[config.mk]
export PLATFORM = ihp-sg13g2
export DESIGN_NAME = mstr_wr_sequencer
export DESIGN_NICKNAME = d
export VERILOG_FILES = /design/src/rtl/caxi4interconnect_pkg.sv /design/src/rtl/mstr_wr_len_fifo.sv /design/src/rtl/mstr_wr_sequencer.sv
export SDC_FILE = /design/constraint.sdc
export NUM_CORES = 1
export LEC_CHECK = 0
export BUFFER_PORTS_ARGS = -buffer_cell sg13g2_buf_2
export CORE_MARGIN = 35
export CORE_UTILIZATION = 53
export CTS_CLUSTER_SIZE = 5
export DETAILED_ROUTE_END_ITERATION = 12
export HOLD_SLACK_MARGIN = 0.06
export PLACE_DENSITY = 0.84
export SLEW_MARGIN = 20
export SYNTH_ARGS = -nofsm -noshare
export SYNTH_HDL_FRONTEND = slang
export SYNTH_SLANG_ARGS = --single-unit
[constraint.sdc]
create_clock -name ACLK -period 1.34 [get_ports ACLK]
set_input_delay 0.268 -clock ACLK [delete_from_list [all_inputs] [get_ports ACLK]]
set_output_delay 0.268 -clock ACLK [all_outputs]
set_load 0.05 [all_outputs]
[src/rtl/caxi4interconnect_pkg.sv]
`default_nettype none
// +----------------------------------------------------------------------+
// | caxi4interconnect_pkg: shared AXI widths, W FSM encoding and clog2.   |
// | Revision: 1.0                                                        |
// +----------------------------------------------------------------------+
package caxi4interconnect_pkg;

  localparam int AXI_LEN_W = 8;

  typedef enum logic [0:0] {
    W_IDLE  = 1'b0,
    W_BURST = 1'b1
  } w_state_e;

  function automatic int clog2(input int value);
    int result;
    int rem;
    result = 0;
    rem    = value - 1;
    while (rem > 0) begin
      result = result + 1;
      rem    = rem >> 1;
    end
    return result;
  endfunction

endpackage
`default_nettype wire

[src/rtl/mstr_wr_len_fifo.sv]
`default_nettype none
// +----------------------------------------------------------------------+
// | mstr_wr_len_fifo: first-word-fall-through FIFO of burst lengths.      |
// | Revision: 1.0                                                        |
// +----------------------------------------------------------------------+
module mstr_wr_len_fifo
  import caxi4interconnect_pkg::*;
#(
  parameter  int DEPTH = 4,
  localparam int PTR_W = clog2(DEPTH),
  localparam int CNT_W = clog2(DEPTH + 1)
) (
  input  logic                 clk_i,
  input  logic                 rst_i,
  input  logic                 push_i,
  input  logic [AXI_LEN_W-1:0] data_i,
  input  logic                 pop_i,
  output logic [AXI_LEN_W-1:0] head_o,
  output logic                 full_o,
  output logic                 empty_o,
  output logic [CNT_W-1:0]     count_o
);

  localparam logic [CNT_W-1:0] DEPTH_C = CNT_W'(DEPTH);

  logic [AXI_LEN_W-1:0] mem_q [DEPTH];
  logic [PTR_W-1:0]     wr_ptr_q;
  logic [PTR_W-1:0]     rd_ptr_q;
  logic [CNT_W-1:0]     count_q;
  logic                 do_push;
  logic                 do_pop;

  assign full_o  = (count_q == DEPTH_C);
  assign empty_o = (count_q == '0);
  assign count_o = count_q;
  assign head_o  = mem_q[rd_ptr_q];
  assign do_push = push_i & ~full_o;
  assign do_pop  = pop_i & ~empty_o;

  // Storage carries no reset; occupancy is owned entirely by the pointers.
  always_ff @(posedge clk_i) begin
    if (do_push) begin
      mem_q[wr_ptr_q] <= data_i;
    end
  end

  always_ff @(posedge clk_i) begin
    if (rst_i) begin
      wr_ptr_q <= '0;
      rd_ptr_q <= '0;
      count_q  <= '0;
    end else begin
      if (do_push) begin
        wr_ptr_q <= wr_ptr_q + 1'b1;
      end
      if (do_pop) begin
        rd_ptr_q <= rd_ptr_q + 1'b1;
      end
      case ({do_push, do_pop})
        2'b10:   count_q <= count_q + 1'b1;
        2'b01:   count_q <= count_q - 1'b1;
        default: count_q <= count_q;
      endcase
    end
  end

endmodule
`default_nettype wire

[src/rtl/mstr_wr_sequencer.sv]
`default_nettype none
// +----------------------------------------------------------------------+
// | mstr_wr_sequencer: AW-before-W ordering, outstanding cap, WLAST      |
// | regeneration and master protocol error flags.  Revision: 1.0         |
// +----------------------------------------------------------------------+
module mstr_wr_sequencer
  import caxi4interconnect_pkg::*;
#(
  parameter  int ID_WIDTH        = 1,
  parameter  int MAX_OUTSTANDING = 4,
  localparam int CNT_W           = clog2(MAX_OUTSTANDING + 1)
) (
  input  logic                 ACLK,
  input  logic                 sysReset,
  input  logic                 MASTER_AWVALID,
  input  logic [AXI_LEN_W-1:0] MASTER_AWLEN,
  output logic                 MASTER_AWREADY,
  output logic                 int_masterAWVALID,
  input  logic                 int_masterAWREADY,
  input  logic                 MASTER_WVALID,
  input  logic                 MASTER_WLAST,
  output logic                 MASTER_WREADY,
  output logic                 int_masterWVALID,
  output logic                 int_masterWLAST,
  input  logic                 int_masterWREADY,
  input  logic                 int_masterBVALID,
  input  logic [ID_WIDTH-1:0]  int_masterBID,
  input  logic                 MASTER_BREADY,
  output logic [CNT_W-1:0]     outstanding_cnt,
  output logic                 err_wlast,
  output logic                 err_unexp_b
);

  localparam logic [CNT_W-1:0] MAX_CNT = CNT_W'(MAX_OUTSTANDING);
  localparam logic [CNT_W-1:0] ONE_CNT = CNT_W'(1);

  w_state_e             state_q;
  logic [AXI_LEN_W-1:0] beat_q;
  logic [CNT_W-1:0]     out_cnt_q;
  logic [CNT_W-1:0]     out_cnt_d;
  logic                 en_q;
  logic                 err_wlast_q;
  logic                 err_unexp_b_q;

  logic                 active;
  logic                 space;
  logic                 in_burst;
  logic                 aw_hs;
  logic                 w_hs;
  logic                 b_hs;
  logic                 last_hs;
  logic                 more;
  logic                 fifo_full;
  logic                 fifo_empty;
  logic [AXI_LEN_W-1:0] fifo_head;
  logic [CNT_W-1:0]     fifo_cnt;
  logic                 bid_unused;

  assign bid_unused = ^int_masterBID;

  // en_q keeps every handshake closed for the first cycle after reset release.
  assign active            = en_q & ~sysReset;
  assign space             = active && (out_cnt_q < MAX_CNT) && !fifo_full;
  assign int_masterAWVALID = MASTER_AWVALID & space;
  assign MASTER_AWREADY    = int_masterAWREADY & space;
  assign aw_hs             = int_masterAWVALID & int_masterAWREADY;

  assign in_burst          = (state_q == W_BURST);
  assign int_masterWVALID  = MASTER_WVALID & in_burst & active;
  assign MASTER_WREADY     = int_masterWREADY & in_burst & active;
  assign int_masterWLAST   = in_burst & (beat_q == fifo_head);
  assign w_hs              = int_masterWVALID & int_masterWREADY;
  assign last_hs           = w_hs & int_masterWLAST;
  assign b_hs              = int_masterBVALID & MASTER_BREADY;
  assign more              = (fifo_cnt > ONE_CNT) | aw_hs;

  assign outstanding_cnt   = out_cnt_q;
  assign err_wlast         = err_wlast_q;
  assign err_unexp_b       = err_unexp_b_q;

  mstr_wr_len_fifo #(
    .DEPTH   (MAX_OUTSTANDING)
  ) u_len_fifo (
    .clk_i   (ACLK),
    .rst_i   (sysReset),
    .push_i  (aw_hs),
    .data_i  (MASTER_AWLEN),
    .pop_i   (last_hs),
    .head_o  (fifo_head),
    .full_o  (fifo_full),
    .empty_o (fifo_empty),
    .count_o (fifo_cnt)
  );

  // Entering on the push itself lets the first beat follow its AW by one cycle.
  always_ff @(posedge ACLK) begin
    if (sysReset) begin
      state_q <= W_IDLE;
      beat_q  <= '0;
    end else begin
      case (state_q)
        W_IDLE: begin
          beat_q <= '0;
          if (!fifo_empty || aw_hs) begin
            state_q <= W_BURST;
          end
        end
        W_BURST: begin
          if (last_hs) begin
            beat_q  <= '0;
            state_q <= more ? W_BURST : W_IDLE;
          end else if (w_hs) begin
            beat_q  <= beat_q + 1'b1;
          end
        end
        default: begin
          state_q <= W_IDLE;
          beat_q  <= '0;
        end
      endcase
    end
  end

  always_comb begin
    out_cnt_d = out_cnt_q;
    if (aw_hs && !b_hs) begin
      out_cnt_d = out_cnt_q + ONE_CNT;
    end else if (b_hs && !aw_hs && (out_cnt_q != '0)) begin
      out_cnt_d = out_cnt_q - ONE_CNT;
    end
  end

  always_ff @(posedge ACLK) begin
    if (sysReset) begin
      en_q          <= 1'b0;
      out_cnt_q     <= '0;
      err_wlast_q   <= 1'b0;
      err_unexp_b_q <= 1'b0;
    end else begin
      en_q      <= 1'b1;
      out_cnt_q <= out_cnt_d;
      if (w_hs && (MASTER_WLAST != int_masterWLAST)) begin
        err_wlast_q <= 1'b1;
      end
      if (b_hs && (out_cnt_q == '0)) begin
        err_unexp_b_q <= 1'b1;
      end
    end
  end

endmodule
`default_nettype wire

=== Word-level counts from Yosys, hierarchy flattened ===
Memory sizes are Yosys's and may differ from the RTL's. A register that Yosys moved wholly into a read port is not among the register bits.
Index checks and enable logic that the tools add are counted.

* Flip-flop bits (word level): 22
* Bits in writable memories: 32
* Output and inout port bits: 10
* Logic and storage cells: 76
* Memories: 1

{| class="wikitable"
|+ Memories
! memory !! depth !! bits a word !! read ports !! clocked after memory_dff !! write ports !! line !! text
|-
| u_len_fifo.mem_q || 4 || 8 || 1 || 1 || 1 || mstr_wr_len_fifo.sv:26 || <nowiki>logic [AXI_LEN_W-1:0] mem_q [DEPTH];</nowiki>
|}

* Add/sub/neg operators: 7
* Magnitude comparators: 2
* Equal/unequal tests: 6
* Muxes and demuxes: 15
* Bitwise logic cells: 19
* Reduce and logical (&&, ||, !) cells: 17

{| class="wikitable"
|+ Operators by type and width
! kind !! number
|-
| 2-to-1 mux 8 bit || 2
|-
| one-hot mux 8 bit (2 select lines) || 1
|-
| bitwise AND 1 bit || 14
|-
| adder 8 x 1 -> 8 bit, second input constant || 1
|-
| == test 8 bit || 1
|-
| logical AND 1 bit || 7
|-
| adder 3 x 1 -> 3 bit, second input constant || 2
|-
| logical NOT 3 bit || 2
|-
| 2-to-1 mux 1 bit || 6
|-
| 2-to-1 mux 3 bit || 2
|-
| one-hot mux 3 bit (2 select lines) || 1
|-
| subtractor 3 x 1 -> 3 bit, second input constant || 2
|-
| adder 2 x 1 -> 2 bit, second input constant || 2
|-
| logical NOT 1 bit || 4
|-
| 2-to-1 mux 2 bit || 2
|-
| NOT 1 bit || 4
|-
| nonzero test 2 bit || 2
|-
| == test 3 bit, second input constant || 1
|-
| > comparator 3 x 1 -> 1 bit, second input constant || 1
|-
| < comparator 3 bit, second input constant || 1
|-
| != test 3 x 1 -> 1 bit, second input constant || 1
|-
| nonzero test 3 bit || 1
|-
| == test 2 x 1 -> 1 bit, second input constant || 1
|-
| == test 2 bit, second input constant || 1
|-
| other kinds (4) || 4
|}

=== Depth between registers and ports, before layout ===
Gate-level depths: netlist (run 1).

* Word-level depth: 11
* Gate-level depth with buffers: 9
* Mapped depth without buffers: 7

=== Cells and area by module ===
A second synthesis (run 1) with hierarchy kept.

* Cell total of the unflattened synthesis: 253
* Area, all modules: 5,292.6 µm²

{| class="wikitable"
|+ By module, submodules not included
! module !! times used !! cells an instance !! area each (µm²) !! sequential area each (µm²)
|-
| mstr_wr_len_fifo || 1 || 134 || 3,458.2 || 2,008.5
|-
| mstr_wr_sequencer || 1 || 119 || 1,834.3 || 734.8
|}

=== Least setup slack after synthesis (run 1) ===
No wires, ideal clock.

* Kind: register to register
* From: register (tool-made name)
* To: register (tool-made name)
* Library setup time: 124 ps
* Data arrival time: 1,287 ps
* Required time: 1,216 ps
* Slack: -71 ps
* Stages on the path, launching flop included: 10
* Buffers on the path: 2
* Cells stage by stage: dfrbpq_1 buf_16 mux4_1 xnor2_1 nand4_1 or4_1 buf_4 inv_2 nand3_1 a21oi_1

==> summary.md, run 1 <==
| Metric | Value |
|---|---|
| Taps Inserted | 0 |
| Max-fanout violation count | 0 |
| Synth unique cells | 34 |
| Metal4 usage in global routing | 0.122% |
| Pwr Density | 529 mW/mm2 |
| Req. time, crit path | 1070 ps |
| Failing checks | negative setup slack |
| Yosys Warn Count | 1 |
| Worst path depth | 7 |
| Core area | 0.00948 mm2 |
| Post-synth top cells | 56 x dfrbpq_1, 36 x mux2_1, 20 x nor3_1, 18 x nand2_1, 16 x o21ai_1 |
| Max Clock Skew | 8.22 ps |
| R2R cell count | 9 |
| CTS tree | built |
| Slew margin rel. | 92.3% |
| CP top delay family | simple AND/OR/NAND/NOR gates |
| Post-route antenna net violation count | 0 |
| Final cycle utilization of the critical path | 125% |
| Top_reg_cell synth | dfrbpq_1 |
| Root Buffer Master | buf_4 |
| Routed length per instance | 24.4 um |
| Top-count cell post-synth | dfrbpq_1 |
| Critical Path Sink | int_masterWLAST |
| Yosys top cell by area | dfrbpq_1 |
| Share of layout cells above drive strength 1 | approximately 16% |
| Final Max Slew Viols | 0 |
| Total Wirelength | between 9000 and 10000 um |
| Layout Nets | 402 |
| IR drop worst, VDD | 4.47 mV |
| I/O pins | 28 |
| CTS clock-pin slew for the worst setup and hold paths | 50 ps |
| GR Layer Usage Metal2 | 12.8% |
| Setup ws final | -329 ps |
| Die H | roughly 170 um |
| Crit end category | primary output |
| Initial Utilization | 56.5% |
| Cell Rows | 25 |
| Kind of critical path | reg2out |
| Top Usage Layer GRT | Metal2 |
| Initial antenna violation count | 0 |
| Vias in the first global route | 2336 |
| Status | complete, but fails checks |
| Overall routing resource usage | under 10% |
| Max_cap viols | 0 |
| Leakage power | 0.229 uW |
| Gp weighted congestion | around 0.47 |
| H-tree depth | 3 |
| Crit path arrival time | 1400 ps |
| Hold Path Class | in2reg |
| Initial DRT Pass Iterations | 4 |
| CP Cell Sequence | buf_2 > mux4_1 > xnor2_1 > nand2_1 > or4_1 > inv_4 > buf_8 |
| Fmax | 0.599 GHz |
| Register bit count reported by yosys | 56 |
| Overflow after GRT | 0 |
| DIE WIDTH | roughly 170 um |
| Largest net degree at the start of global routing | 9 |
| Clock Path Buffers | 2 |
| Ant. Diodes | 0 |
| Die ar. | 0.0291 mm2 |
| Crit path buf inv count | 3 |
| HP Start | int_masterWREADY |
| Initial drt markers | ~130 |
| Avg Synthesized Cell Area | 20.0 um2 |
| Syn-to-layout area delta | 19.6% |
| RSZ-0062 raised after global routing | true |
| First-pass GRT wire length | 15200 um |
| Clk sinks | between 50 and 60 |
| Port bufs | 26 |
| Final min period | about 1700 ps |
| DP HPWL | 7480 um |
| Post-layout util | about two thirds |
| Cell area after synthesis | about 0.0054 mm2 |
| Setup Viol. Count Final | 18 |
| Detailed-route DRC error count | 0 |
| R2R setup slack | -290 ps |
| Clock Latency Late Sink | 240 ps |
| Slowest stage delay, CP | 270 ps |
| Post-DR vias/cell | slightly below 6 |
| Largest cells by area after synthesis | dfrbpq_1 51%, mux2_1 12%, mux4_1 5.0% |
| GRT Metal3 Usage | around 6% |
| Post-Synthesis Cells | 268 |
| CTS buffer count | 9 |
| Part of the Yosys area used for sequential elements | 51.2% |
| Type of origin of the critical path | flip-flop |
| Top cell type's share of synthesized area | 51.2% |
| Fin. Hold Viols | 0 |
| Setup TNS | -4230 ps |
| Worst-path fanout max | 4 |
| CP max-delay cell | or4_1 |
| Slew @ Worst Pin | a little under 200 ps |
| DR vias | 2256 |
[worst min path at each step]
stage                                                endpoint  slack (ps)  depth (start not counted)
after floorplan           u_len_fifo.rd_ptr_q[0]$_SDFFE_PP0P_         290                          2
after global placement                 err_wlast$_SDFFE_PP0P_         270                          2
after detailed placement               err_wlast$_SDFFE_PP0P_         290                          2
after CTS                              beat_q[0]$_SDFFE_PP0P_         230                          3
after global routing         u_len_fifo.mem_q[1][7]$_DFFE_PP_         220                          2
final                                  beat_q[0]$_SDFFE_PP0P_         240                          3
[flip-flops by register name, summed over array words and instances (netlist names), named ones only]
signal               count
err_unexp_b              1
en_q                     1
in_burst                 1
beat_q                   8
u_len_fifo.wr_ptr_q      2
u_len_fifo.rd_ptr_q      2
u_len_fifo.count_o       3
err_wlast                1
outstanding_cnt          3
u_len_fifo.mem_q        32
[worst register-to-register path: stages, from the launching register on]
cell      delay, ps
dfrbpq_2        210
buf_2           110
mux4_1          250
xnor2_1         100
nand2_1          80
or4_1           270
buf_1           130
buf_1           120
o21ai_1         150
a21oi_1          90
[cells in the final DEF (no fill, tap or decap), types with 6 or more instances in the layout]
master,instances
nor2b_1,8
mux2_1,36
and2_1,6
a21oi_1,15
nor2_1,12
nand4_1,8
buf_2,29
tiehi,56
buf_4,15
inv_1,9
o21ai_1,16
buf_1,30
xnor2_1,12
nand2_1,17
buf_8,6
dfrbpq_1,53
nor3_1,19
mux4_1,7
[area by class of cell]
class	instances	area [um2]
clock buffers	16	181
fillers	438	3080
inverters	10	59.9
multi-input cells	187	2350
flip-flops and latches	56	2750
tie cells	56	406
repair buffers	64	659
[power by group]
group	internal (uW)	switching [uW]
sequential	2380	40.5
clock	307	362
combinational	152	146
total	2840	549
[cell families after synthesis]
logic type             after synthesis  synth area share, %
other                                1                0.136
multiplexers                        43                 17.2
flip-flops                          56                 51.2
XOR/XNOR                            13                 3.52
buffers and inverters               24                 5.02
AND/OR/NAND/NOR                     96                 16.7
AO/OA/AOI/OAI                       35                 6.17
[per-stage QoR]
| stage | instance area, um2 | hold slack (ps) | total power (uW) | std cells | worst slack [ps] |
|---|---|---|---|---|---|
| 2_1_floorplan | 5770 | 293 | 2660 | 323 | 18.7 |
| 3_3_place_gp | 6140 | 274 | 2730 | 367 | -196 |
| 3_5_place_dp | 6140 | 293 | 2740 | 367 | -259 |
| 4_1_cts | 6380 | 228 | 3400 | 387 | -357 |
| 5_1_grt | 6400 | 221 | 3490 | 389 | -416 |
| 6_report | 6400 | 238 | 3390 | 389 | -329 |
[routing by layer]
layer	share of wire, %	wire length, um
Metal2	61	5800
Metal5	0	0
Metal3	36	3410
Metal4	3.1	295
[timing repair]
item	CTS	global route
endpoints found under the hold margin	0	0
hold buffers	0	0
setup endpoints to repair	18	43
setup buffers	4	2
gates resized for setup	2	4
pin swaps	2	4
(Power assumes the default switching activity.)
==> run 2, diff against run 1 <==
Settings changed: PLACE_DENSITY 0.84 to 0.8, SYNTH_HIERARCHICAL set to 1.
==> run 2 against run 1 <==
The run still ends with negative setup slack unresolved. Worst hold slack better by 3.5 ps. Area after synthesis down 1.2%. Sequential power about the same. Global-route usage down 0.13 points. Clock skew down 3.2 ps. Sequential share of layout area down 2.5 points. Critical path depth up 4.
==> summary.md, run 2 <==
| Metric | Value |
|---|---|
| Ant. Diodes | 0 (unchanged) |
| Routed length per instance | 22.9 um (was 24.4 um) |
| Hold Path Depth | 2 (was 3) |
| Pwr Density | 501 mW/mm2 (was 529 mW/mm2) |
| CTS clock-pin slew for the worst setup and hold paths | 50 ps (about the same) |
| Crit end category | flip-flop (was primary output) |
| Post-DR vias/cell | 5.60 (was 5.80) |
| Commonest non-fill, non-tap cell in the layout | buf_1 (was tiehi) |
| Metal2 wire length | 5190 um (was 5800 um) |
| Layout Nets | 435 (was 402) |
| Post-layout util | 72.2% (was 67.5%) |
| Post-route antenna net violation count | 0 (unchanged) |
| Post-synth top cells | 56 x dfrbpq_1, 33 x mux2_1, 16 x nor2_1, 13 x xnor2_1 (was 56 x dfrbpq_1, 36 x mux2_1, 20 x nor3_1, 18 x nand2_1, 16 x o21ai_1) |
| Req. time, crit path | 1460 ps (was 1070 ps) |
| Vias in the first global route | 2369 (was 2336) |
| Fmax | 0.593 GHz (was 0.599 GHz) |
| Max FFs per register | 32 (unchanged) |
| Internal Power | 2870 uW (was 2840 uW) |
| Slew margin rel. | 88.6% (was 92.3%) |
| Hold Path Class | in2reg (unchanged) |
| Clock Latency Late Sink | 240 ps (about the same) |
| Port bufs | 26 (unchanged) |
| Sw Pwr | 544 uW (was 549 uW) |
| Final Max Slew Viols | 0 (unchanged) |
| Overall routing resource usage | 4.45% (was 4.59%) |
| Type of origin of the critical path | flip-flop (unchanged) |
| Slew @ Worst Pin | 285 ps (was 192 ps) |
| Setup TNS | -3440 ps (was -4230 ps) |
| Fin cells | 422 (was 389) |
| Kind of critical path | reg2reg (was reg2out) |
| Initial antenna violation count | 0 (unchanged) |
| DR vias | 2363 (was 2256) |
| Fin. Hold Viols | 0 (unchanged) |
| Failing checks | negative setup slack (unchanged) |
| Max-fanout violation count | 0 (unchanged) |
| Clock power share | 19.4% (was 19.7%) |
| Reg power frac | 70.3% (was 71.5%) |
| R2R setup slack | -350 ps (was -290 ps) |
| Top-count cell post-synth | dfrbpq_1 (unchanged) |
| Fin area | 0.00681 mm2 (was 0.00640 mm2) |
| Root Buffer Master | buf_4 (unchanged) |
| Clock Path Buffers | 2 (unchanged) |
| Logic pwr share | 10.3% (was 8.8%) |
| Final min period | 1690 ps (was 1670 ps) |
| Max_cap viols | 0 (unchanged) |
| CTS tree | built (unchanged) |
| Yosys Warn Count | 4 (was 1) |
| Detailed-route DRC error count | 0 (unchanged) |
| DIE WIDTH | 170 um (was 171 um) |
| Initial Utilization | 56.1% (was 56.5%) |
| Wire length on Metal4 | 351 um (was 295 um) |
| Largest cells by area after synthesis | dfrbpq_1 52%, mux2_1 11%, mux4_1 5.8% (was dfrbpq_1 51%, mux2_1 12%, mux4_1 5.0%) |
| DP HPWL | 7390 um (was 7480 um) |
| Part of the Yosys area used for sequential elements | 51.8% (was 51.2%) |
| Largest reg by FF count | u_len_fifo/mem_q (was u_len_fifo.mem_q) |
| Gp weighted congestion | 0.520 (was 0.467) |
| First-pass GRT wire length | 14700 um (was 15200 um) |
| Avg Synthesized Cell Area | 20.9 um2 (was 20.0 um2) |
| Total Wirelength | 9650 um (was 9510 um) |
| Cell Rows | 25 (unchanged) |
| Highest metal used | Metal5 (was Metal4) |
| Register bit count reported by yosys | 56 (unchanged) |
| H-tree depth | 3 (unchanged) |
| Die H | 170 um (was 171 um) |
| Cell area after synthesis | 0.00529 mm2 (was 0.00535 mm2) |
| HP Start | MASTER_AWLEN[1] (was int_masterWREADY) |
| Fill cells | 404 (was 438) |
| Top cell type's share of synthesized area | 51.8% (was 51.2%) |
| Hold Slack | 241 ps (was 238 ps) |
| Max Clock Skew | 5.06 ps (was 8.22 ps) |
| Final cycle utilization of the critical path | 126% (was 125%) |
| Leakage power | 0.210 uW (was 0.229 uW) |
| # placed instances | 397 (was 367) |
| Top_reg_cell synth | dfrbpq_1 (unchanged) |
| Most frequent cells in the layout | 77 x buf_1, 56 x tiehi, 52 x dfrbpq_1 (was 56 x tiehi, 53 x dfrbpq_1, 36 x mux2_1) |
| CTS buffer count | 9 (unchanged) |
| Die ar. | 0.0289 mm2 (was 0.0291 mm2) |
| Initial DRT Pass Iterations | 4 (unchanged) |
| Overflow after GRT | 0 (unchanged) |
| Taps Inserted | 0 (unchanged) |
| Yosys top cell by area | dfrbpq_1 (unchanged) |
| Synth unique cells | 38 (was 34) |
| Sw frac | 16.0% (was 16.2%) |
| Largest net degree at the start of global routing | 9 (unchanged) |
| Critical Path Sink | u_len_fifo/count_o[1]$_SDFFE_PP0P_ (was int_masterWLAST) |
| Clk sinks | 56 (unchanged) |
| DR WL Metal3 | 4100 um (was 3410 um) |
| Status | complete, but fails checks (unchanged) |
| IR drop worst, VDD | 2.73 mV (was 4.47 mV) |
| Syn-to-layout area delta | 28.6% (was 19.6%) |
| Share of layout cells above drive strength 1 | 17.1% (was 15.7%) |
| RSZ-0062 raised after global routing | true (unchanged) |
| R2R cell count | 11 (was 9) |
| Crit path arrival time | 1810 ps (was 1400 ps) |
| Post-Synthesis Cells | 253 (was 268) |
| Core area | 0.00943 mm2 (was 0.00948 mm2) |
| Setup Viol. Count Final | 17 (was 18) |
| I/O pins | 28 (unchanged) |
| Reg2reg end | u_len_fifo/count_o[1]$_SDFFE_PP0P_ |
| Setup ws final | -347 ps (was -329 ps) |
| Initial drt markers | 192 (was 133) |
| Regs by FF count | u_len_fifo/mem_q (32), beat_q (8) (was u_len_fifo.mem_q (32), beat_q (8)) |
| Worst-path fanout max | 7 (was 4) |
| Placed cell areas | 0.00642 mm2 (was 0.00614 mm2) |
==> run 2: cell types whose count changed in the layout (fill, tap and decap cells not counted), moves of 7 or more <==
cell and change:
buf_1 +47, nor3_1 -14, nand2_1 -7, a21oi_1 -12
a221oi_1 +7
==> run 2: how the worst min path moves through the flow <==
stage                                       endpoint  slack [ps]
finish              u_len_fifo/mem_q[3][1]$_DFFE_PP_         240
global route        u_len_fifo/mem_q[2][0]$_DFFE_PP_         220
CTS                 u_len_fifo/mem_q[3][1]$_DFFE_PP_         230
detailed placement          err_unexp_b$_SDFFE_PP0P_         300
global placement            err_unexp_b$_SDFFE_PP0P_         300
floorplan           u_len_fifo/mem_q[1][0]$_DFFE_PP_         300
==> run 2: kinds of logic after synthesis <==
family,count (synthesis),synth area share [%]
muxes,41,17.1
AOI/OAI and AO/OA,24,5.07
and+or+nand+nor,96,18.1
DFF,56,51.8
xor gates and xnor gates,14,3.84
other,2,0.274
buffers and inverters,20,3.77
==> run 2: metrics by stage <==
stage          power, uW  worst slack (ps)
4_1_cts             3420              -328
3_3_place_gp        2750              -254
5_1_grt             3520              -480
3_5_place_dp        2770              -364
2_1_floorplan       2630              -311
6_report            3410              -347
==> run 2: final cells by class <==
type                    instances  area, um2  share of cell area (%)
multi-input cells             175       2380                    35.0
clock buffers                  16        181                    2.67
flip-flops and latches         56       2750                    40.4
tie cells                      56        406                    5.97
inverters                      10       61.7                   0.906
repair buffers                109       1020                    15.0
==> run 2: per-layer routing <==
metal / vias to the layer above / global-route usage [%]
Metal5: - / 0
Metal4: 2 / 0
Metal3: 73 / 6.80
Metal2: 1031 / 11.5
Metal1: 1257 / -
==> run 2: power by group through the flow <==
stage / clock (uW) / combinational, uW / sequential [uW]
detailed placement: 0 / 338 / 2430
global route: 740 / 382 / 2400
floorplan: 0 / 201 / 2430
finish: 662 / 351 / 2400
CTS: 678 / 346 / 2400
global placement: 0 / 322 / 2430
==> run 2: timing repair <==
item / 4_1_cts / 5_1_grt
hold buffers: 0 / 0
resized for setup: 12 / 6
setup buffers: 6 / 3
pin swaps: 11 / 14
setup endpoints to repair: 18 / 54
==> run 2: critical path: stages (launching register included) <==
cell and delay, ps:
dfrbpq_2 200, buf_8 100, mux4_1 240, xnor2_1 110, nand4_1 160, buf_1 110
nor4_2 110, buf_2 150, inv_4 40, and3_1 100, a221oi_1 140, nor2b_1 120
==> run 3, diff against run 2 <==
Settings changed: SETUP_SLACK_MARGIN set to 0.02.
==> run 3 against run 2 <==
The run still ends with negative setup slack unresolved. Wire length increased by 0.45%. Power increased by 0.12%. Design area up 0.56%. First-iteration DRC count grew 5.7%. Critical path type is now reg2out. Critical endpoint is now int_masterWLAST.
==> summary.md, run 3 (synthesis results as in run 2) <==
| Metric | Value |
|---|---|
| Status | complete, but fails checks (unchanged) |
| Failing checks | negative setup slack (unchanged) |
| CP Cell Sequence | buf_8 > buf_8 > mux4_1 > xnor2_1 > nand2_1 > buf_1 > nor3_2 > buf_8 (was buf_8 > mux4_1 > xnor2_1 > nand4_1 > buf_1 > nor4_2 > buf_2 > inv_4 > and3_1 > a221oi_1 > nor2b_1) |
| Syn-to-layout area delta | 29.3% (was 28.6%) |
| Crit end category | primary output (was flip-flop) |
| Commonest non-fill, non-tap cell in the layout | buf_1 (unchanged) |
| Slew margin rel. | 88.0% (was 88.6%) |
| Worst-path fanout max | 7 (unchanged) |
| Layout Nets | 438 (was 435) |
| CP top delay family | buffers and inverters (was simple AND/OR/NAND/NOR gates) |
| Most frequent CP cell | buf_8 |
| Root Buffer Master | buf_4 (unchanged) |
| Vias in the first global route | 2376 (was 2369) |
| Place WS | -364 ps (unchanged) |
| Clock power share | 19.4% (about the same) |
| Max FFs per register | 32 (unchanged) |
| Overflow after GRT | 0 (unchanged) |
| Max_cap viols | 0 (unchanged) |
| Post-DR vias/cell | 5.63 (was 5.60) |
| Total Wirelength | 9690 um (was 9650 um) |
| Pwr Density | 499 mW/mm2 (was 501 mW/mm2) |
| Die ar. | 0.0289 mm2 (unchanged) |
| Most frequent cells in the layout | 80 x buf_1, 56 x tiehi, 51 x dfrbpq_1 (was 77 x buf_1, 56 x tiehi, 52 x dfrbpq_1) |
| Final Power | 3410 uW (about the same) |
| Final min period | 1680 ps (was 1690 ps) |
| Slowest stage delay, CP | 250 ps (was 240 ps) |
| Hold Slack | 244 ps (was 241 ps) |
| Type of origin of the critical path | flip-flop (unchanged) |
| Detailed-route DRC error count | 0 (unchanged) |
| CTS tree | built (unchanged) |
| Fill cells | 398 (was 404) |
| Share of layout cells above drive strength 1 | 17.4% (was 17.1%) |
| DIE WIDTH | 170 um (unchanged) |
| Sw frac | 16.0% (about the same) |
| Max Clock Skew | 5.34 ps (was 5.06 ps) |
| Fmax | 0.594 GHz (was 0.593 GHz) |
| Crit path arrival time | 1420 ps (was 1810 ps) |
| Initial drt markers | 203 (was 192) |
| Sequential cell area | 0.00275 mm2 (about the same) |
| Routed length per instance | 22.8 um (was 22.9 um) |
| Taps Inserted | 0 (unchanged) |
| Setup Viol. Count Final | 17 (unchanged) |
| Initial DRT Pass Iterations | 4 (unchanged) |
| Logic pwr share | 10.3% (about the same) |
| Ant. Diodes | 0 (unchanged) |
| Fin. Hold Viols | 0 (unchanged) |
| CTS buffer count | 9 (unchanged) |
| I/O pins | 28 (unchanged) |
| Reg power frac | 70.2% (was 70.3%) |
| First-pass GRT wire length | 14800 um (was 14700 um) |
| Gp weighted congestion | 0.520 (unchanged) |
| RSZ-0062 raised after global routing | true (unchanged) |
| Max-fanout violation count | 0 (unchanged) |
| Clock Path Buffers | 2 (unchanged) |
| Clock Latency Late Sink | 230 ps (was 240 ps) |
| Kind of critical path | reg2out (was reg2reg) |
| Setup ws final | -344 ps (was -347 ps) |
| CTS clock-pin slew for the worst setup and hold paths | 50 ps (about the same) |
| IR drop worst, VDD | 2.27 mV (was 2.73 mV) |
| Largest net degree at the start of global routing | 9 (unchanged) |
| Overall routing resource usage | 4.48% (was 4.45%) |
| CP max-delay cell | mux4_1 (unchanged) |
| Initial Utilization | 56.1% (unchanged) |
| Multi-input logic area | 0.00239 mm2 (was 0.00238 mm2) |
| Largest reg by FF count | u_len_fifo/mem_q (unchanged) |
| Sw Pwr | 546 uW (was 544 uW) |
| Clk sinks | 56 (unchanged) |
| Slew @ Worst Pin | 302 ps (was 285 ps) |
| DR vias | 2391 (was 2363) |
| Regs by FF count | u_len_fifo/mem_q (32), beat_q (8) (unchanged) |
| Leakage power | 0.209 uW (was 0.210 uW) |
| DP HPWL | 7390 um (unchanged) |
| Internal Power | 2870 uW (about the same) |
| Post-route antenna net violation count | 0 (unchanged) |
| Initial antenna violation count | 0 (unchanged) |
| Crit path buf inv count | 4 (unchanged) |
| Final cycle utilization of the critical path | 126% (about the same) |
| Cell Rows | 25 (unchanged) |
| Req. time, crit path | 1070 ps (was 1460 ps) |
| Port bufs | 26 (unchanged) |
| H-tree depth | 3 (unchanged) |
| Core area | 0.00943 mm2 (unchanged) |
| Hold Path Class | in2reg (unchanged) |
| Final Max Slew Viols | 0 (unchanged) |
| Die H | 170 um (unchanged) |
-- run 3: path summary, 6_finish.rpt --
path                             from                            endpoint  slack [ps]  cells past startpoint
max                         flip-flop                     int_masterWLAST        -340                      8
min                   MASTER_AWLEN[1]    u_len_fifo/mem_q[3][1]$_DFFE_PP_         240                      2
max reg2reg                 flip-flop  u_len_fifo/count_o[1]$_SDFFE_PP0P_        -340                     11
min reg2reg  err_unexp_b$_SDFFE_PP0P_            err_unexp_b$_SDFFE_PP0P_         310                      2
-- run 3: layer usage --
metal / vias up / global-route usage [%] / routed length, um
Metal5: - / 0 / 25
Metal4: 3 / 0 / 410
Metal3: 68 / 6.78 / 4160
Metal2: 1059 / 11.7 / 5090
Metal1: 1261 / - / -
-- run 3: power by group through the flow --
stage	clock network [uW]	registers [uW]	logic, uW
after floorplan	0	2430	201
after global placement	0	2430	322
after detailed placement	0	2430	338
after CTS	678	2400	349
after global routing	741	2400	385
final	663	2400	353
-- run 3: layout make-up --
type	count	share of cell area, %
multi-input combinational	175	34.9
inverter	10	0.901
timing repair buffer	112	15.4
tie	56	5.94
sequential	56	40.2
clock buffer	16	2.65
-- run 3: repair_timing --
action,4_1_cts,5_1_grt
hold buffers,0,0
gates resized for setup,13,8
setup endpoints to repair,32,58
setup buffers,13,4
pin swaps,13,17
-- run 3: stage by stage --
step / TNS [ps] / util [%] / instance area (um2) / instances
after floorplan: -2880 / - / 5750 / 307
after global placement: -2100 / 68.0 / 6420 / 397
after detailed placement: -2770 / 68.0 / 6420 / 397
after CTS: -3170 / 72.0 / 6790 / 426
after global routing: -5390 / 72.6 / 6850 / 425
final: -3370 / 72.6 / 6850 / 425
